`src/rtl/lif_layer_scheduler.sv`:
```
// lif_layer_scheduler: time-multiplexes one LIF core across the neurons of a
// fully connected layer. Each timestep it pulls NUM_INPUTS spike bits from the
// encoder, issues one INTEG op per neuron for every active input, then one
// LEAK_FIRE op per neuron, and collects the output spikes.
// Optional build macro LIF_SPIKE_COUNT_EN adds per-neuron spike counters and
// reports the winning neuron on the done pulse.
module lif_layer_scheduler #(
  parameter int NUM_INPUTS  = 784,
  parameter int NUM_NEURONS = 10,
  parameter int NUM_STEPS   = 16,
  parameter int PIX_W       = 10,
  parameter int NRN_W       = 4,
  parameter int STEP_W      = 5,
  parameter int WADDR_W     = 13
) (
  input  logic               clk,
  input  logic               rst,
  input  logic               start,
  input  logic               in_spike_valid,
  input  logic               in_spike,
  output logic               in_spike_ready,
  output logic               core_req,
  output logic [1:0]         core_op,
  input  logic               core_ack,
  input  logic               core_fire,
  output logic [NRN_W-1:0]   nrn_idx,
  output logic [WADDR_W-1:0] w_addr,
  output logic [PIX_W-1:0]   pix_idx,
  output logic [STEP_W-1:0]  step_idx,
  output logic               spike_out_valid,
  output logic [NRN_W-1:0]   spike_out_nrn,
  output logic               busy,
  output logic               done,
  output logic [NRN_W-1:0]   winner,
  output logic               winner_valid
);

  typedef enum logic [2:0] {
    S_IDLE, S_CLEAR, S_FETCH, S_INTEG, S_LEAK, S_DONE
  } state_t;

  localparam logic [1:0]         OP_INTEG  = 2'b00;
  localparam logic [1:0]         OP_LEAK   = 2'b01;
  localparam logic [1:0]         OP_CLEAR  = 2'b10;
  localparam logic [NRN_W-1:0]   NRN_LAST  = NRN_W'(NUM_NEURONS - 1);
  localparam logic [PIX_W-1:0]   PIX_LAST  = PIX_W'(NUM_INPUTS - 1);
  localparam logic [STEP_W-1:0]  STEP_LAST = STEP_W'(NUM_STEPS - 1);
  localparam logic [WADDR_W-1:0] W_STRIDE  = WADDR_W'(NUM_NEURONS);

  state_t             state;
  logic [WADDR_W-1:0] w_base;
  logic               ack_ok;
  logic               nrn_last;
  logic               pix_last;
  logic [WADDR_W-1:0] base_next;

  // An ack only counts while a request is outstanding.
  assign ack_ok    = core_req & core_ack;
  assign nrn_last  = (nrn_idx == NRN_LAST);
  assign pix_last  = (pix_idx == PIX_LAST);
  // Running weight base: one row of NUM_NEURONS weights per pixel, wraps with pix.
  assign base_next = pix_last ? '0 : (w_base + W_STRIDE);

  assign in_spike_ready = (state == S_FETCH);

  // Scheduler FSM: sequencing, address counters and registered outputs.
  always_ff @(posedge clk or posedge rst) begin
    if (rst) begin
      state           <= S_IDLE;
      core_req        <= 1'b0;
      core_op         <= OP_INTEG;
      nrn_idx         <= '0;
      w_addr          <= '0;
      w_base          <= '0;
      pix_idx         <= '0;
      step_idx        <= '0;
      spike_out_valid <= 1'b0;
      spike_out_nrn   <= '0;
      busy            <= 1'b0;
      done            <= 1'b0;
    end else begin
      spike_out_valid <= 1'b0;
      done            <= 1'b0;
      case (state)
        S_IDLE: begin
          if (start) begin
            state    <= S_CLEAR;
            core_req <= 1'b1;
            core_op  <= OP_CLEAR;
            nrn_idx  <= '0;
            pix_idx  <= '0;
            step_idx <= '0;
            w_base   <= '0;
            w_addr   <= '0;
            busy     <= 1'b1;
          end
        end

        S_CLEAR: begin
          if (ack_ok) begin
            if (nrn_last) begin
              nrn_idx  <= '0;
              core_req <= 1'b0;
              state    <= S_FETCH;
            end else begin
              nrn_idx <= nrn_idx + 1'b1;
            end
          end
        end

        S_FETCH: begin
          if (in_spike_valid) begin
            if (in_spike) begin
              state    <= S_INTEG;
              core_req <= 1'b1;
              core_op  <= OP_INTEG;
              nrn_idx  <= '0;
            end else begin
              // Inactive pixel: no core work, just advance.
              w_base <= base_next;
              w_addr <= base_next;
              if (pix_last) begin
                pix_idx  <= '0;
                state    <= S_LEAK;
                core_req <= 1'b1;
                core_op  <= OP_LEAK;
              end else begin
                pix_idx <= pix_idx + 1'b1;
              end
            end
          end
        end

        S_INTEG: begin
          if (ack_ok) begin
            if (nrn_last) begin
              nrn_idx  <= '0;
              core_req <= 1'b0;
              w_base   <= base_next;
              w_addr   <= base_next;
              if (pix_last) begin
                pix_idx  <= '0;
                state    <= S_LEAK;
                core_req <= 1'b1;
                core_op  <= OP_LEAK;
              end else begin
                pix_idx <= pix_idx + 1'b1;
                state   <= S_FETCH;
              end
            end else begin
              nrn_idx <= nrn_idx + 1'b1;
              w_addr  <= w_addr + 1'b1;
            end
          end
        end

        S_LEAK: begin
          if (ack_ok) begin
            if (core_fire) begin
              spike_out_valid <= 1'b1;
              spike_out_nrn   <= nrn_idx;
            end
            if (nrn_last) begin
              nrn_idx  <= '0;
              core_req <= 1'b0;
              if (step_idx == STEP_LAST) begin
                step_idx <= '0;
                state    <= S_DONE;
                done     <= 1'b1;
                busy     <= 1'b0;
              end else begin
                step_idx <= step_idx + 1'b1;
                state    <= S_FETCH;
              end
            end else begin
              nrn_idx <= nrn_idx + 1'b1;
            end
          end
        end

        S_DONE: begin
          // start is deliberately not looked at here; a new image needs IDLE.
          state <= S_IDLE;
        end

        default: state <= S_IDLE;
      endcase
    end
  end

`ifdef LIF_SPIKE_COUNT_EN
  logic [7:0]       spk_cnt [NUM_NEURONS];
  logic [7:0]       best_cnt;
  logic [NRN_W-1:0] best_idx;

  function automatic logic [7:0] sat_inc(input logic [7:0] v);
    return (v == 8'hFF) ? v : (v + 8'd1);
  endfunction

  // Per-neuron spike tally: cleared during CLEAR, bumped on every fire.
  always_ff @(posedge clk or posedge rst) begin
    if (rst) begin
      for (int i = 0; i < NUM_NEURONS; i++) spk_cnt[i] <= '0;
    end else if (state == S_CLEAR) begin
      for (int i = 0; i < NUM_NEURONS; i++) spk_cnt[i] <= '0;
    end else if (state == S_LEAK && ack_ok && core_fire) begin
      for (int i = 0; i < NUM_NEURONS; i++)
        if (nrn_idx == NRN_W'(i)) spk_cnt[i] <= sat_inc(spk_cnt[i]);
    end
  end

  // Arg-max over the counters; strict compare keeps the lowest index on ties.
  always_comb begin
    best_cnt = spk_cnt[0];
    best_idx = '0;
    for (int i = 1; i < NUM_NEURONS; i++) begin
      if (spk_cnt[i] > best_cnt) begin
        best_cnt = spk_cnt[i];
        best_idx = NRN_W'(i);
      end
    end
  end

  assign winner       = (state == S_DONE) ? best_idx : '0;
  assign winner_valid = (state == S_DONE);
`else
  assign winner       = '0;
  assign winner_valid = 1'b0;
`endif

endmodule

```
`config.mk`:
```
export PLATFORM = asap7
export DESIGN_NAME = lif_layer_scheduler
export DESIGN_NICKNAME = d
export VERILOG_FILES = /design/src/rtl/lif_layer_scheduler.sv
export SDC_FILE = /design/constraint.sdc
export NUM_CORES = 1
export LEC_CHECK = 0
export ABC_AREA = 1
export BUFFER_PORTS_ARGS = -buffer_cell BUFx2_ASAP7_75t_R
export CAP_MARGIN = 20
export CORE_MARGIN = 1
export CORE_UTILIZATION = 59
export CORNER = TC
export CTS_CLUSTER_SIZE = 12
export DETAILED_ROUTE_END_ITERATION = 6
export PLACE_DENSITY = 0.82
export SYNTH_ARGS = -nofsm -noshare
export SYNTH_HDL_FRONTEND = slang
export SYNTH_SLANG_ARGS = --single-unit
```
`constraint.sdc`:
```
# times in ps, capacitances in fF
create_clock -name clk -period 355 [get_ports clk]
set_input_delay 53.25 -clock clk [delete_from_list [all_inputs] [get_ports clk]]
set_output_delay 53.25 -clock clk [all_outputs]
set_load 3 [all_outputs]
```
`asap7_excerpts/config.mk`:
```
# Excerpt of asap7/config.mk
# The design's config.mk overrides what is set with ?=.
export DONT_USE_CELLS          = *x1p*_ASAP7* *xp*_ASAP7*
export DONT_USE_CELLS          += SDF* ICG*
export MIN_ROUTING_LAYER       ?= M2
export MIN_CLK_ROUTING_LAYER   ?= M4
export MAX_ROUTING_LAYER       ?= M7
```
`asap7_excerpts/tech.lef`:
```
# Excerpt of asap7/lef/asap7_tech_1x_201209.lef
LAYER M1
  TYPE ROUTING ;
  DIRECTION VERTICAL ;
  PITCH 0.036 ;
  WIDTH 0.018 ;
END M1
LAYER M2
  TYPE ROUTING ;
  DIRECTION HORIZONTAL ;
  WIDTH 0.018 ;
  PITCH 0.045 0.036 ;
END M2
LAYER M3
  TYPE ROUTING ;
  DIRECTION VERTICAL ;
  PITCH 0.036 ;
  WIDTH 0.018 ;
END M3
LAYER M4
  TYPE ROUTING ;
  DIRECTION HORIZONTAL ;
  PITCH 0.048 ;
  WIDTH 0.024 ;
END M4
LAYER M5
  TYPE ROUTING ;
  DIRECTION VERTICAL ;
  PITCH 0.048 ;
  WIDTH 0.024 ;
END M5
LAYER M6
  TYPE ROUTING ;
  DIRECTION HORIZONTAL ;
  PITCH 0.064 ;
  WIDTH 0.032 ;
END M6
LAYER M7
  TYPE ROUTING ;
  DIRECTION VERTICAL ;
  PITCH 0.064 ;
  WIDTH 0.032 ;
  TYPE ROUTING ;
  DIRECTION VERTICAL ;
END M7
# Excerpt of asap7/lef/asap7sc7p5t_28_R_1x_220121a.lef
SITE asap7sc7p5t
  CLASS CORE ;
  SIZE 0.054 BY 0.270 ;
END asap7sc7p5t
```
`asap7_excerpts/setRC.tcl`:
```
# Excerpt of asap7/setRC.tcl
# Resistance in kohm and capacitance in fF, per um of wire. Final timing uses extracted values instead.
set_layer_rc -layer M2 -resistance 4.62311E-02 -capacitance 1.84542E-01
set_layer_rc -layer M3 -resistance 3.63251E-02 -capacitance 1.53955E-01
set_layer_rc -layer M4 -resistance 2.03083E-02 -capacitance 1.89434E-01
set_layer_rc -layer M5 -resistance 1.93005E-02 -capacitance 1.71593E-01
set_layer_rc -layer M6 -resistance 1.18619E-02 -capacitance 1.76146E-01
set_layer_rc -layer M7 -resistance 1.25311E-02 -capacitance 1.47030E-01
set_wire_rc -signal -resistance 3.23151E-02 -capacitance 1.73323E-01
set_wire_rc -clock -resistance 5.13971E-02 -capacitance 1.44549E-01
```
`asap7_excerpts/cells.lib`:
```
/* Excerpt of the cell library that the flow read, with its values unchanged. It holds, for a
   selection of cell families, the type with the most total area after synthesis of run 1. It also
   covers part of the worst setup path after synthesis of run 1. Some of that path's arcs have their
   delay table, with only the index points near the path's slews and loads. Of an arc's conditions,
   only those that set its delay on the path are kept. Further tables are examples, with their first
   few index points only. All files have the units and conditions of the first. Other cells,
   attributes and tables are omitted. */
/* asap7/lib/NLDM/asap7sc7p5t_INVBUF_RVT_TT_nldm_220122.lib.gz */
library (asap7sc7p5t_INVBUF_RVT_TT_nldm_211120) {
  delay_model : table_lookup;
  capacitive_load_unit (1,ff);
  leakage_power_unit : "1pW";
  time_unit : "1ps";
  voltage_unit : "1V";
  nom_temperature : 25;
  nom_voltage : 0.7;
  operating_conditions (PVT_0P7V_25C) {
    process : 1;
    temperature : 25;
    voltage : 0.7;
  }
  lu_table_template (delay_template_7x7_x1) {
    variable_1 : input_net_transition;
    variable_2 : total_output_net_capacitance;
  }
  cell (BUFx6f_ASAP7_75t_R) {
    area : 0.1458;
    pin (Y) {
      direction : output;
      function : "A";
      timing () {
        related_pin : "A";
        timing_sense : positive_unate;
        timing_type : combinational;
        cell_rise (delay_template_7x7_x1) {
          index_1 ("10, 20, 40");
          index_2 ("5.76, 11.52");
          values ( \
            "18.8364, 23.095", \
            "22.1322, 26.3731", \
            "27.1907, 31.4782" \
          );
        }
      }
    }
    pin (A) {
      direction : input;
      capacitance : 1.20287;
    }
  }
  cell (INVx2_ASAP7_75t_R) {
    area : 0.05832;
    pin (Y) {
      direction : output;
      function : "!A";
      timing () {
        related_pin : "A";
        timing_sense : negative_unate;
        timing_type : combinational;
        cell_rise (delay_template_7x7_x1) {
          index_1 ("40, 80, 160");
          index_2 ("1.44, 2.88");
          values ( \
            "14.8689, 20.0835", \
            "20.0249, 27.2426", \
            "27.0267, 36.9854" \
          );
        }
      }
    }
    pin (A) {
      direction : input;
      capacitance : 1.19281;
    }
  }
}
/* asap7/lib/NLDM/asap7sc7p5t_OA_RVT_TT_nldm_211120.lib.gz */
library (asap7sc7p5t_OA_RVT_TT_nldm_211120) {
  lu_table_template (delay_template_7x7_x1) {
    variable_1 : input_net_transition;
    variable_2 : total_output_net_capacitance;
  }
  cell (OAI21x1_ASAP7_75t_R) {
    area : 0.11664;
    leakage_power () {
      value : 140.085;
    }
    pin (Y) {
      direction : output;
      function : "(!A1 * !A2) + (!B)";
      timing () {
        related_pin : "B";
        timing_sense : negative_unate;
        timing_type : combinational;
        when : "(!A1 * A2)";
        cell_rise (delay_template_7x7_x1) {
          index_1 ("10, 20, 40");
          index_2 ("0.72, 1.44, 2.88");
          values ( \
            "7.60253, 9.22537, 12.1412", \
            "10.0604, 12.2765, 15.8883", \
            "13.3827, 16.5399, 21.5145" \
          );
        }
        cell_fall (delay_template_7x7_x1) {
          index_1 ("5, 10, 20");
          index_2 ("2.88, 5.76, 11.52");
          values ( \
            "14.5718, 22.8155, 39.2879", \
            "16.1018, 24.424, 40.7615", \
            "19.373, 27.5656, 44.0847" \
          );
        }
      }
    }
    pin (A1) {
      direction : input;
      capacitance : 1.1124;
    }
    pin (A2) {
      direction : input;
      capacitance : 0.952497;
    }
    pin (B) {
      direction : input;
      capacitance : 1.25069;
    }
  }
}
/* asap7/lib/NLDM/asap7sc7p5t_SEQ_RVT_TT_nldm_220123.lib */
library (asap7sc7p5t_SEQ_RVT_TT_nldm_220123) {
  lu_table_template (delay_template_7x7) {
    variable_1 : input_net_transition;
    variable_2 : total_output_net_capacitance;
  }
  power_lut_template (passive_power_template_7x1) {
    variable_1 : input_transition_time;
  }
  cell (DFFASRHQNx1_ASAP7_75t_R) {
    area : 0.37908;
    leakage_power () {
      value : 288.555;
    }
    pin (QN) {
      direction : output;
      function : "IQN";
      timing () {
        related_pin : "CLK";
        timing_sense : non_unate;
        timing_type : rising_edge;
        cell_fall (delay_template_7x7) {
          index_1 ("5, 10, 20");
          index_2 ("2.88, 5.76, 11.52");
          values ( \
            "67.2161, 80.6453, 102.26", \
            "68.9454, 82.3745, 103.994", \
            "72.3062, 85.7377, 107.359" \
          );
        }
      }
    }
    pin (CLK) {
      direction : input;
      capacitance : 0.462899;
      internal_power () {
        when : "(!D * !RESETN * !SETN * !QN)";
        rise_power (passive_power_template_7x1) {
          index_1 ("5, 10, 20");
          values ( \
            "0.267014, 0.264108, 0.259228" \
          );
        }
      }
    }
    pin (D) {
      direction : input;
      capacitance : 0.561679;
    }
    pin (RESETN) {
      direction : input;
      capacitance : 0.73979;
    }
    pin (SETN) {
      direction : input;
      capacitance : 1.07945;
    }
    ff (IQN,IQNN) {
      clear : "!SETN";
      clocked_on : "CLK";
      next_state : "!D";
      preset : "!RESETN";
    }
  }
}
/* asap7/lib/NLDM/asap7sc7p5t_SIMPLE_RVT_TT_nldm_211120.lib.gz */
library (asap7sc7p5t_SIMPLE_RVT_TT_nldm_211120) {
  lu_table_template (delay_template_7x7_x1) {
    variable_1 : input_net_transition;
    variable_2 : total_output_net_capacitance;
  }
  power_lut_template (power_template_7x7_x1) {
    variable_1 : input_transition_time;
    variable_2 : total_output_net_capacitance;
  }
  cell (AND3x1_ASAP7_75t_R) {
    area : 0.08748;
    pin (Y) {
      direction : output;
      function : "(A * B * C)";
      timing () {
        related_pin : "A";
        timing_sense : positive_unate;
        timing_type : combinational;
        cell_rise (delay_template_7x7_x1) {
          index_1 ("20, 40, 80");
          index_2 ("0.72, 1.44, 2.88");
          values ( \
            "26.0651, 29.7847, 36.242", \
            "30.938, 34.7693, 41.3084", \
            "37.527, 41.366, 47.9587" \
          );
        }
      }
    }
    pin (A) {
      direction : input;
      capacitance : 0.589755;
    }
    pin (B) {
      direction : input;
      capacitance : 0.553015;
    }
    pin (C) {
      direction : input;
      capacitance : 0.55229;
    }
  }
  cell (NAND2x1_ASAP7_75t_R) {
    area : 0.08748;
    pin (Y) {
      direction : output;
      function : "(!A) + (!B)";
      timing () {
        related_pin : "B";
        timing_sense : negative_unate;
        timing_type : combinational;
        cell_fall (delay_template_7x7_x1) {
          index_1 ("10, 20, 40");
          index_2 ("0.72, 1.44");
          values ( \
            "8.14373, 10.2745", \
            "10.2158, 13.1088", \
            "12.9037, 16.8992" \
          );
        }
      }
    }
    pin (A) {
      direction : input;
      capacitance : 0.990183;
    }
    pin (B) {
      direction : input;
      capacitance : 0.990331;
    }
  }
  cell (NOR2x1_ASAP7_75t_R) {
    area : 0.08748;
    leakage_power () {
      value : 82.0628;
    }
    pin (Y) {
      direction : output;
      function : "(!A * !B)";
      internal_power () {
        related_pin : "B";
        rise_power (power_template_7x7_x1) {
          index_1 ("5, 10");
          index_2 ("0.72, 1.44, 2.88");
          values ( \
            "0.228081, 0.232551, 0.235763", \
            "0.22085, 0.227728, 0.229636" \
          );
        }
      }
    }
    pin (A) {
      direction : input;
      capacitance : 1.00136;
    }
    pin (B) {
      direction : input;
      capacitance : 1.01718;
    }
  }
}
```
# After elaboration in Yosys (flattened, before gate mapping)
# Index checks and enable logic that the tools add are counted.
# totals
wordCells	125
reg_bits	58
# op_classes
n_eq_ne	22
n_addsub	5
mux	69
n_bitwise	1
n_reduce_logical	16
# ops
cell	count
two-way mux 13 bit	8
case mux 13 bit (3 select lines)	2
two-way mux 10 bit	6
two-way mux 3 bit	12
case mux 10 bit (3 select lines)	1
!= test 2 bit, second input constant	11
two-way mux 4 bit	5
two-way mux 5 bit	4
AND reduction 5 bit	4
two-way mux 1 bit	19
case mux 3 bit (5 select lines)	1
adder 13 x 1 -> 13 bit, second input constant	1
adder 13 x 4 -> 13 bit, second input constant	1
two-way mux 2 bit	6
case mux 4 bit (3 select lines)	1
adder 10 x 1 -> 10 bit, second input constant	1
equality test 10 bit, second input constant	1
case mux 5 bit (2 select lines)	1
AND reduction 9 bit	1
AND reduction 8 bit	1
equality test 3 x 2 -> 1 bit, second input constant	2
!= test 2 x 1 -> 1 bit, second input constant	3
case mux 2 bit (3 select lines)	1
AND reduction 6 bit	1
18 further kinds	19

# Depth between registers and ports, before layout
# Gate-level depths: netlist of run 1.
# depth
ltp_word	5
mapped_depth	11
depth_no_buf	9

# Least setup slack after synthesis of run 1
# No wires, ideal clock.
# synth_timing
path_kind	reg-to-reg
from	reg state[0]
to	reg pix_idx[6]
path_slack_ps	48.9
required_ps	329.3
t_arrival_ps	280.4
synth_period_minus_slack_ps	306.1
n_path_buf	2
setup_ps	25.7
path_stages_with_launch	11
path_cell_list	DFFASRHQNx1 -> INVx2 -> AND3x1 -> BUFx6f -> OAI21x1 -> NAND3x2 -> INVx5 -> BUFx12f -> OAI21x1 -> NAND2x1 -> OAI21x1
# synth_between
elab_chain_cells	3
# synth_lines
item	line_no	text
from (decl)	50	state_t state;
from (signal assigned)	69	state <= S_IDLE;
from (signal assigned)	87	state <= S_CLEAR;
from (signal assigned)	104	state <= S_FETCH;
equality test 3 x 2 -> 1 bit / logical NOT 3 bit (equally long branches)	84	case (state)
!= test 2 bit (no source line) / nonzero test 3 bit (equally long branches)	n/a	
AND reduction 6 bit (no source line)	n/a	
to (signal assigned)	128	pix_idx <= pix_idx + 1'b1;
to (signal assigned)	147	pix_idx <= pix_idx + 1'b1;
to (decl)	28	output logic [PIX_W-1:0] pix_idx,
# Several ways; a longest one is shown, not always the timed one.
# A chain may end at the register's enable or synchronous reset.

# Final worst setup path of run 1
# layout_timing
from	reg state[0]
to	reg w_addr[6]
# layout_between
elab_chain_cells	3
# layout_lines
item	line_no	text
equality test 3 x 2 -> 1 bit / logical NOT 3 bit (equally long branches)	84	
!= test 2 bit (no source line) / nonzero test 3 bit (equally long branches)	n/a	
AND reduction 5 bit (no source line)	n/a	
to (signal assigned)	121	w_addr <= base_next;
to (signal assigned)	140	w_addr <= base_next;
to (signal assigned)	152	w_addr <= w_addr + 1'b1;
to (decl)	27	output logic [WADDR_W-1:0] w_addr,
# Several ways; a longest one is shown, not always the timed one.

# Cells and area after synthesis of run 1, for the excerpt's cell types
# synth_cells_by_type
cell_type	count	total_area_um2
DFFASRHQNx1	58	21.987
NOR2x1	51	4.461
OAI21x1	36	4.199
NAND2x1	38	3.324
AND3x1	14	1.225
BUFx6f	5	0.729
INVx2	10	0.583
types not in the excerpt (32)	232	23.138
total	444	59.647

# Worst setup path after synthesis of run 1, arc by arc
# No wires, ideal clock.
# synth_launch
path_kind	reg-to-reg
launch_clock_arrival_ps	0.0
# synth_path_arcs
cell_type	pins	edge_in_out	in_slew_ps	output_load_fF	arc_delay_ps	out_arrival_ps
DFFASRHQNx1	CLK to QN	rise to fall	0.0	4.83	74.6	74.6
INVx2	A to Y	fall to rise	50.5	2.76	21.5	96.1
AND3x1	A to Y	rise to rise	24.7	1.20	29.7	125.8
BUFx6f	A to Y	rise to rise	17.1	9.06	23.6	149.4
OAI21x1	B to Y	rise to fall	17.6	3.76	21.1	170.5
NAND3x2	C to Y	fall to rise	31.7	8.57	39.1	209.6
INVx5	A to Y	rise to fall	53.4	4.69	15.7	225.3
BUFx12f	A to Y	fall to fall	17.7	10.84	22.9	248.2
OAI21x1	B to Y	fall to rise	11.9	1.47	9.9	258.1
NAND2x1	B to Y	rise to fall	27.8	1.25	13.7	271.8
OAI21x1	B to Y	fall to rise	15.9	0.56	8.6	280.4
# synth_capture
t_arrival_ps	280.4
required_ps	329.3
path_slack_ps	48.9

==> results.sh, run 1 <==
export IMPL_status="finished clean"
export IMPL_drv_cap=0
export IMPL_critPathKind="flop to flop"
export IMPL_hold_viol=0
export IMPL_cp_max_fo=10
export IMPL_diodes=0
export IMPL_seq_area_frac_synth=0.3686
export IMPL_cts_tree="built"
export IMPL_fp_row_count=36
export IMPL_critPathRequiredTime_ps=400
export IMPL_gp_congestion=0.5738
export IMPL_ir_drop_uv=7239
export IMPL_clkLatencyLatePin_ps=62
export IMPL_cp_depth=8
export IMPL_cts_buffer_depth=2
export IMPL_critPathMaxStageDelay_ps=86
export IMPL_avgSynthCellArea_um2=0.1343
export IMPL_worst_path_most_repeated_cell="NAND2x1"
export IMPL_cp_arrival_ps=379
export IMPL_cp_slowest_cell="DFFASRHQNx1"
export IMPL_ys_seq_elements=58
export IMPL_crit_buf_inv=1
export IMPL_m2Wirelength_um=410
export IMPL_yosysUniqueCellTypes=39
export IMPL_wl_m3_um=506
export IMPL_slew_viol_final=0
export IMPL_crit_start="state[0]"
export IMPL_finalNonFillerCells=636
export IMPL_routed_wl_um=1047
export IMPL_viasPerCell=6.470
export IMPL_skew_ps=6.804
export IMPL_cts_resized=0
export IMPL_min_path_type="input port to flop"
export IMPL_syn_area_um2=59.65
export IMPL_reg2reg_slack_ps=20
export IMPL_rr_endpoint="w_addr[6]"
export IMPL_first_iter_violations=110
export IMPL_layout_commonest_cell="BUFx2"
export IMPL_cts_hold_buffers=0
export IMPL_yosys_warnings=1
export IMPL_max_freq_mhz=2987
export IMPL_grt_pass1_vias=3843
export IMPL_coreArea_um2=97.10
export IMPL_nFillCells=552
export IMPL_clkPwrFrac=0.119
export IMPL_clk_pin_slew_ps=31
export IMPL_crit_path_end="w_addr[6]"
export IMPL_async_flop_share=1.000
export IMPL_io_pin_count=55
export IMPL_die_width_um=12.05
export IMPL_vias=4115
export IMPL_finalCritPeriodShare=0.9431
export IMPL_start_util=0.6143
export IMPL_synth_cells=444
export IMPL_dp_hpwl_um=825.4
export IMPL_dieArea_um2=145.3
export IMPL_first_pass_iters=4
export IMPL_multiInputGateArea_um2=32.32
export IMPL_grt_use_total=0.09062
export IMPL_cts_sinks=58
export IMPL_die_h_um=12.05
export IMPL_cts_root_buffer="BUFx2"
export IMPL_cts_made_buffers=9
export IMPL_p_comb_frac=0.648
export IMPL_cp_cell_sequence="NAND2x1 -> NOR2x1 -> NAND2x1 -> OAI21x1 -> NOR3x2 -> INVx2 -> NAND2x1 -> OA21x2"
export IMPL_drive_gt1_frac=0.2677
export IMPL_route_detailed_drc=0
export IMPL_final_cell_mix="60 x BUFx2, 58 x INVx1, 58 x DFFASRHQNx1, 58 x TIEHIx1, 51 x NOR2x1"
export IMPL_rsz0062_at_grt="false"
export IMPL_setup_viol=0
export IMPL_r2r_start="state[0]"
export IMPL_synth_flop_cell="DFFASRHQNx1"
export IMPL_crit_family="simple AND/OR/NAND/NOR gates"
export IMPL_num_nets_final=566
export IMPL_grt_max_degree=59
export IMPL_worstMarginPinSlew_ps=200.0
export IMPL_area_growth_syn_to_layout_pct=15.64
export IMPL_route_m4_wl_um=92
export IMPL_p_per_area_nw_per_um2=18380
export IMPL_grt_overflow=0
export IMPL_postCtsSetupRepairBufs=0
export IMPL_seq_power_share=0.233
export IMPL_regArea_um2=21.99
export IMPL_end_kind="flop"
export IMPL_period_minus_slack_ps=334.8
export IMPL_relSlewSlack=0.3749
export IMPL_p_leak_nw=49.52
export IMPL_final_antenna_net_count=0
export IMPL_setup_tns_ps=0
export IMPL_cp_start_kind="flop"
export IMPL_swShare=0.5075
export IMPL_power_internal_uw=624.2
export IMPL_numPortBuffers=49
export IMPL_wire_per_inst_um=1.646
export IMPL_dp_cells=620
export IMPL_grt_pass1_wl_um=1763
export IMPL_htree_num_levels=3
export IMPL_p_sw_uw=643.4
export IMPL_worst_r2r_path_depth=8
==> cells by family (layout without fill, tap and decap cells) <==
kind of cell | Yosys count | count (layout) | synth area share
DFF | 58 | 58 | 0.3686
buffers and inverters | 89 | 148 | 0.08800
and+or+nand+nor | 162 | 162 | 0.2809
AOI/OAI and AO/OA | 121 | 121 | 0.2288
xor gates and xnor gates | 12 | 12 | 0.03227
other | 2 | 63 | 0.001467
==> synthesized netlist by cell type (10+ instances only) <==
library cell	instances	area, µm²
AOI21x1	20	2.333
OA21x2	16	1.633
DFFASRHQNx1	58	21.99
INVx2	10	0.5832
AND3x1	14	1.225
INVx1	59	2.581
NAND2x1	38	3.324
OAI21x1	36	4.199
AO21x1	29	2.537
NOR2x1	51	4.461
XOR2x2	10	1.604
AND2x2	15	1.312
==> area by class of cell <==
cell class | instances | area share
Clock buffer | 16 | 0.02515
Inverter | 73 | 0.05094
Multi-Input combinational cell | 295 | 0.4686
Sequential cell | 58 | 0.3187
Tap cell | 72 | 0.03044
Tie cell | 63 | 0.03995
Timing Repair Buffer | 59 | 0.06616
==> flip-flops by register name, indices dropped and copies added, names as in the netlist, 2 cells and up <==
| name | cells |
|---|---|
| w_base | 13 |
| state | 3 |
| nrn_idx | 4 |
| w_addr | 13 |
| step_idx | 5 |
| core_op | 2 |
| pix_idx | 10 |
| spike_out_nrn | 4 |
==> through the flow <==
stage | area (µm²) | worst slack [ps] | hold slack, ps | power, mW | utilization
after floorplan | 62.31 | 48.90 | 56.16 | 1.031 | -
after global routing | 68.98 | 9.492 | 18.24 | 1.321 | 0.7104
after CTS | 68.98 | 23.47 | 19.70 | 1.273 | 0.7104
final | 68.98 | 20.20 | 22.06 | 1.268 | 0.7104
after global placement | 67.24 | 37.03 | 57.38 | 1.114 | 0.6925
after detailed placement | 67.24 | 31.33 | 59.14 | 1.124 | 0.6925
==> how the worst min path moves through the flow <==
stage	from	end	slack, ps	cells after the start
floorplan	step_idx[3]	step_idx[3]	56	1
global placement	step_idx[3]	step_idx[3]	57	1
detailed placement	busy	busy	59	1
CTS	core_fire	spike_out_valid	20	2
global route	core_fire	spike_out_valid	18	2
finish	core_fire	spike_out_valid	22	2
==> power groups by stage <==
stage	clock network, mW	registers (mW)	logic, mW
floorplan	0	0.291	0.739
global placement	0	0.299	0.815
CTS	0.152	0.296	0.825
finish	0.151	0.295	0.822
detailed placement	0	0.301	0.823
global route	0.158	0.300	0.862
==> per-layer routing <==
metal  part of all wire  global-route usage
M7                    0                   0
M6                    0                   0
M3                 0.48              0.1735
M4                0.088             0.02769
M2                 0.39              0.2162
M5                0.035             0.02778
Power figures use the tool's default switching activity.
==> run 2, diff against run 1 <==
--- a/config.mk
+++ b/config.mk
@@ -9,11 +9,11 @@
 export BUFFER_PORTS_ARGS = -buffer_cell BUFx2_ASAP7_75t_R
 export CAP_MARGIN = 20
 export CORE_MARGIN = 1
-export CORE_UTILIZATION = 59
+export CORE_UTILIZATION = 54
 export CORNER = TC
 export CTS_CLUSTER_SIZE = 12
 export DETAILED_ROUTE_END_ITERATION = 6
-export PLACE_DENSITY = 0.82
+export PLACE_DENSITY = 0.79
 export SYNTH_ARGS = -nofsm -noshare
 export SYNTH_HDL_FRONTEND = slang
 export SYNTH_SLANG_ARGS = --single-unit
==> constraint.sdc (replaced) <==
# times in ps, capacitances in fF
create_clock -name clk -period 307 [get_ports clk]
set_input_delay 46.05 -clock clk [delete_from_list [all_inputs] [get_ports clk]]
set_output_delay 46.05 -clock clk [all_outputs]
set_load 3 [all_outputs]
==> results.sh, run 2 (synthesis results as in run 1) <==
export IMPL_routed_wl_um=1132
export IMPL_busiest_layer="M2"
export IMPL_ir_drop_uv=10170
export IMPL_period_minus_slack_ps=296.4
export IMPL_r2r_start="state[2]"
export IMPL_skew_ps=5.837
export IMPL_cp_cell_sequence="BUFx6f -> AND2x4 -> NAND2x2 -> OAI21x1 -> INVx2 -> NAND3x2 -> BUFx4f -> OR3x1 -> AOI21x1"
export IMPL_htree_num_levels=3
export IMPL_die_h_um=12.51
export IMPL_fp_row_count=38
export IMPL_hold_viol=0
export IMPL_use_m2=0.2152
export IMPL_cts_buffer_depth=2
export IMPL_reg_largest_list="w_addr x13, w_base x13, pix_idx x10"
export IMPL_max_freq_mhz=3374
export IMPL_coreArea_um2=107.5
export IMPL_slew_viol_final=0
export IMPL_grt_use_total=0.09449
export IMPL_cts_tree="built"
export IMPL_critPathRequiredTime_ps=351
export IMPL_drv_cap=0
export IMPL_critPathMaxStageDelay_ps=64
export IMPL_start_util=0.5549
export IMPL_die_width_um=12.51
export IMPL_dieArea_um2=156.5
export IMPL_critPathKind="flop to flop"
export IMPL_cp_start_kind="flop"
export IMPL_end_kind="flop"
export IMPL_finalNonFillerCells=663
export IMPL_dp_cells=636
export IMPL_viasPerCell=6.391
export IMPL_p_per_area_nw_per_um2=21410
export IMPL_grt_use_m3=0.1862
export IMPL_status="finished clean"
export IMPL_setup_viol=0
export IMPL_hold_worst_slack_ps=7.431
export IMPL_drive_gt1_frac=0.2981
export IMPL_numPortBuffers=49
export IMPL_grt_overflow=0
export IMPL_diodes=0
export IMPL_nFillCells=576
export IMPL_grt_pass1_wl_um=1886
export IMPL_clk_pin_slew_ps=30
export IMPL_reg2reg_slack_ps=11
export IMPL_cts_root_buffer="BUFx2"
export IMPL_gp_congestion=0.5574
export IMPL_io_pin_count=55
export IMPL_rr_endpoint="pix_idx[8]"
export IMPL_dpl_worst_slack_ps=2.700
export IMPL_num_nets_final=589
export IMPL_vias=4237
export IMPL_first_iter_violations=47
export IMPL_cp_arrival_ps=340
export IMPL_grt_util_m4=0.02474
export IMPL_cts_sinks=58
export IMPL_cts_made_buffers=9
export IMPL_finalCritPeriodShare=0.9654
export IMPL_worst_r2r_path_depth=9
export IMPL_p_leak_nw=53.30
export IMPL_dp_hpwl_um=879.4
export IMPL_route_detailed_drc=0
export IMPL_wire_per_inst_um=1.707
export IMPL_final_cell_mix="61 x BUFx2, 58 x INVx1, 58 x DFFASRHQNx1, 58 x TIEHIx1, 51 x NOR2x1"
export IMPL_layout_commonest_cell="BUFx2"
export IMPL_final_antenna_net_count=0
export IMPL_worstMarginPinSlew_ps=125.1
export IMPL_fin_ws_ps=10.63
export IMPL_first_pass_iters=3
export IMPL_relSlewSlack=0.6090
export IMPL_cp_max_fo=9
export IMPL_grt_pass1_vias=4032
export IMPL_clkLatencyLatePin_ps=62
export IMPL_grt_max_degree=34
export IMPL_cp_slowest_cell="DFFASRHQNx1"
export IMPL_min_path_type="input port to async pin"
export IMPL_area_growth_syn_to_layout_pct=19.53
[run 2: cell types whose count changed in the layout (fill, tap and decap cells not counted), sizes merged]
cell  previous run  this run
BUF             75        98
[run 2: final cells by class]
type / instances / area, µm² / area share
flip-flops and latches: 58 / 21.99 / 0.3084
well taps: 76 / 2.216 / 0.03108
clock buffers: 16 / 1.662 / 0.02331
repair buffers: 82 / 6.721 / 0.09427
inverters: 73 / 3.514 / 0.04928
multi-input cells: 295 / 32.44 / 0.4550
tie cells: 63 / 2.756 / 0.03865
[run 2: timing repair]
| item | in CTS | in global routing |
|---|---|---|
| endpoints found under the setup margin | 1 | 27 |
| setup buffers | 0 | 11 |
| pin swaps | 0 | 4 |
| gates resized for setup | 0 | 4 |
| cloned | 0 | 0 |
| hold buffers | 0 | 0 |
[run 2: how the worst max path moves through the flow]
stage | startpoint | depth (start not counted) | end | slack (ps)
final | state[2] | 9 | pix_idx[8] | 11
after global routing | nrn_idx[3] | 8 | step_idx[3] | -0.4
after CTS | pix_idx[1] | 9 | pix_idx[9] | -0.4
after detailed placement | pix_idx[1] | 9 | pix_idx[9] | 3
after global placement | state[0] | 8 | pix_idx[8] | 7
after floorplan | state[0] | 10 | pix_idx[6] | 0.9
[run 2: metrics by stage]
| stage | power [mW] | utilization | TNS (ps) | area, µm² |
|---|---|---|---|---|
| floorplan | 1.192 | - | 0 | 62.31 |
| global placement | 1.327 | 0.6370 | 0 | 68.47 |
| detailed placement | 1.342 | 0.6370 | 0 | 68.47 |
| CTS | 1.510 | 0.6525 | -0.4337 | 70.13 |
| global route | 1.592 | 0.6633 | -0.4167 | 71.30 |
| finish | 1.526 | 0.6633 | 0 | 71.30 |
[run 2: layer usage]
layer	vias to the layer above	share of wire	wire [µm]
M4	45	0.097	110
M1	1646	-	-
M3	210	0.49	554
M5	2	0.042	47
M7	-	0	0
M6	0	0	0
M2	2334	0.37	419
[run 2: power breakdown]
group          switching [mW]  total (mW)  internal [mW]
Clock                  0.0784       0.168         0.0900
Sequential             0.0577       0.328          0.270
Combinational           0.626        1.03          0.404
[run 2: worst max-delay path, delay by kind of cell, from the launching register on]
family | cells | cell delay [ps]
AND/OR/NAND/NOR | 4 | 102
AO/OA/AOI/OAI | 2 | 32
flip-flops | 1 | 64
buffers and inverters | 3 | 77
==> run 3, diff against run 2 <==
--- a/config.mk
+++ b/config.mk
@@ -8,12 +8,12 @@
 export ABC_AREA = 1
 export BUFFER_PORTS_ARGS = -buffer_cell BUFx2_ASAP7_75t_R
 export CAP_MARGIN = 20
-export CORE_MARGIN = 1
 export CORE_UTILIZATION = 54
 export CORNER = TC
 export CTS_CLUSTER_SIZE = 12
 export DETAILED_ROUTE_END_ITERATION = 6
 export PLACE_DENSITY = 0.79
+export REMOVE_ABC_BUFFERS = 1
 export SYNTH_ARGS = -nofsm -noshare
 export SYNTH_HDL_FRONTEND = slang
 export SYNTH_SLANG_ARGS = --single-unit
==> results.sh, run 3 (synthesis results as in run 1) <==
export IMPL_cts_hold_buffers=0
export IMPL_grt_pass1_wl_um=1787
export IMPL_setup_tns_ps=0
export IMPL_seq_power_share=0.216
export IMPL_cp_arrival_ps=348
export IMPL_area_growth_syn_to_layout_pct=18.45
export IMPL_io_pin_count=55
export IMPL_dieArea_um2=156.5
export IMPL_start_util=0.5549
export IMPL_first_iter_violations=85
export IMPL_coreArea_um2=107.5
export IMPL_total_power_mw=1.519
export IMPL_cts_tree="built"
export IMPL_max_freq_mhz=3325
export IMPL_rsz0062_at_grt="true"
export IMPL_numPortBuffers=49
export IMPL_rr_endpoint="pix_idx[4]"
export IMPL_final_cell_mix="59 x BUFx2, 58 x DFFASRHQNx1, 58 x TIEHIx1, 57 x INVx1, 51 x NOR2x1"
export IMPL_end_kind="flop"
export IMPL_p_comb_frac=0.679
export IMPL_hold_worst_slack_ps=7.711
export IMPL_grt_max_degree=59
export IMPL_routed_wl_um=1096
export IMPL_vias=4180
export IMPL_r2r_start="state[0]"
export IMPL_grt_use_total=0.08961
export IMPL_grt_use_m3=0.1764
export IMPL_diodes=0
export IMPL_p_per_area_nw_per_um2=21510
export IMPL_fin_util=0.6574
export IMPL_power_internal_uw=751.6
export IMPL_finalCritPeriodShare=0.9796
export IMPL_die_width_um=12.51
export IMPL_htree_num_levels=3
export IMPL_worstMarginPinSlew_ps=124.3
export IMPL_cts_sinks=58
export IMPL_nFillCells=578
export IMPL_p_leak_nw=51.92
export IMPL_die_h_um=12.51
export IMPL_critPathRequiredTime_ps=354
export IMPL_num_nets_final=584
export IMPL_use_m2=0.2044
export IMPL_reg_largest_list="w_addr x13, w_base x13, pix_idx x10"
export IMPL_final_antenna_net_count=0
export IMPL_finalNonFillerCells=658
export IMPL_dp_hpwl_um=849.2
export IMPL_skew_ps=6.745
export IMPL_worst_r2r_path_depth=8
export IMPL_clk_pin_slew_ps=32
export IMPL_cts_root_buffer="BUFx2"
export IMPL_cp_max_fo=9
export IMPL_grt_util_m4=0.02813
export IMPL_setup_viol=0
export IMPL_fp_row_count=38
export IMPL_first_pass_iters=4
export IMPL_status="finished clean"
export IMPL_cp_start_kind="flop"
export IMPL_min_path_type="input port to async pin"
export IMPL_regArea_um2=21.99
export IMPL_busiest_layer="M2"
export IMPL_p_sw_uw=767.8
export IMPL_clkPwrFrac=0.105
export IMPL_drive_gt1_frac=0.2921
export IMPL_critPathKind="flop to flop"
export IMPL_gp_congestion=0.5766
export IMPL_wire_per_inst_um=1.666
export IMPL_slew_viol_final=0
export IMPL_route_detailed_drc=0
export IMPL_ir_drop_uv=8664
export IMPL_layout_commonest_cell="BUFx2"
export IMPL_cts_made_buffers=9
export IMPL_relSlewSlack=0.6116
export IMPL_viasPerCell=6.353
export IMPL_reg2reg_slack_ps=6
export IMPL_drv_cap=0
export IMPL_cts_buffer_depth=2
export IMPL_period_minus_slack_ps=300.7
export IMPL_grt_overflow=0
export IMPL_hold_viol=0
export IMPL_dp_cells=635
export IMPL_clkLatencyLatePin_ps=63
export IMPL_swShare=0.5053
export IMPL_multiInputGateArea_um2=32.32
export IMPL_grt_pass1_vias=3913
run 3: repair_timing:
item,in CTS,in global routing
resized for setup,0,9
setup buffers,0,6
endpoints found under the setup margin,0,20
run 3: worst max path at each step:
stage	from	to	slack, ps	cells after the start
2_1_floorplan	state[0]	pix_idx[2]	-43	8
3_3_place_gp	state[0]	pix_idx[8]	8	9
3_5_place_dp	state[0]	pix_idx[8]	3	9
4_1_cts	state[1]	in_spike_ready	0.2	4
5_1_grt	state[0]	pix_idx[4]	-2	8
6_report	state[0]	pix_idx[4]	6	8
run 3: critical path, cell delays in order, from the launching register on:
cell and delay (ps):
DFFASRHQNx1 73, BUFx3 30, INVx2 9, AND3x1 30, OAI21x1 25, NAND3x2 40
BUFx4f 35, AND2x2 24, AO21x1 15
run 3: metrics by stage:
step,worst slack (ps),area [µm²]
global placement,8.051,68.32
global route,-2.310,70.65
CTS,0.1608,69.87
floorplan,-42.65,60.57
detailed placement,2.628,68.32
finish,6.273,70.65
run 3: power groups by stage:
stage / Sequential [mW] / Clock [mW] / Combinational (mW)
final: 0.329 / 0.160 / 1.03
after global routing: 0.334 / 0.169 / 1.08
after CTS: 0.330 / 0.162 / 0.999
after detailed placement: 0.336 / 0 / 0.996
after global placement: 0.334 / 0 / 0.988
after floorplan: 0.343 / 0 / 0.790
run 3: final cells by class:
cell class / count / share of cell area
Timing Repair Buffer: 77 / 0.08853
Multi-Input combinational cell: 295 / 0.4575
Inverter: 73 / 0.05056
Tap cell: 76 / 0.03137
Clock buffer: 13 / 0.01857
Clock inverter: 3 / 0.003302
Tie cell: 63 / 0.03900
Sequential cell: 58 / 0.3112
run 3: per-layer routing:
metal | vias to the layer above | wire length, µm
M4 | 41 | 103
M2 | 2284 | 411
M5 | 0 | 41
M6 | 0 | 0
M7 | - | 0
M1 | 1636 | -
M3 | 219 | 540
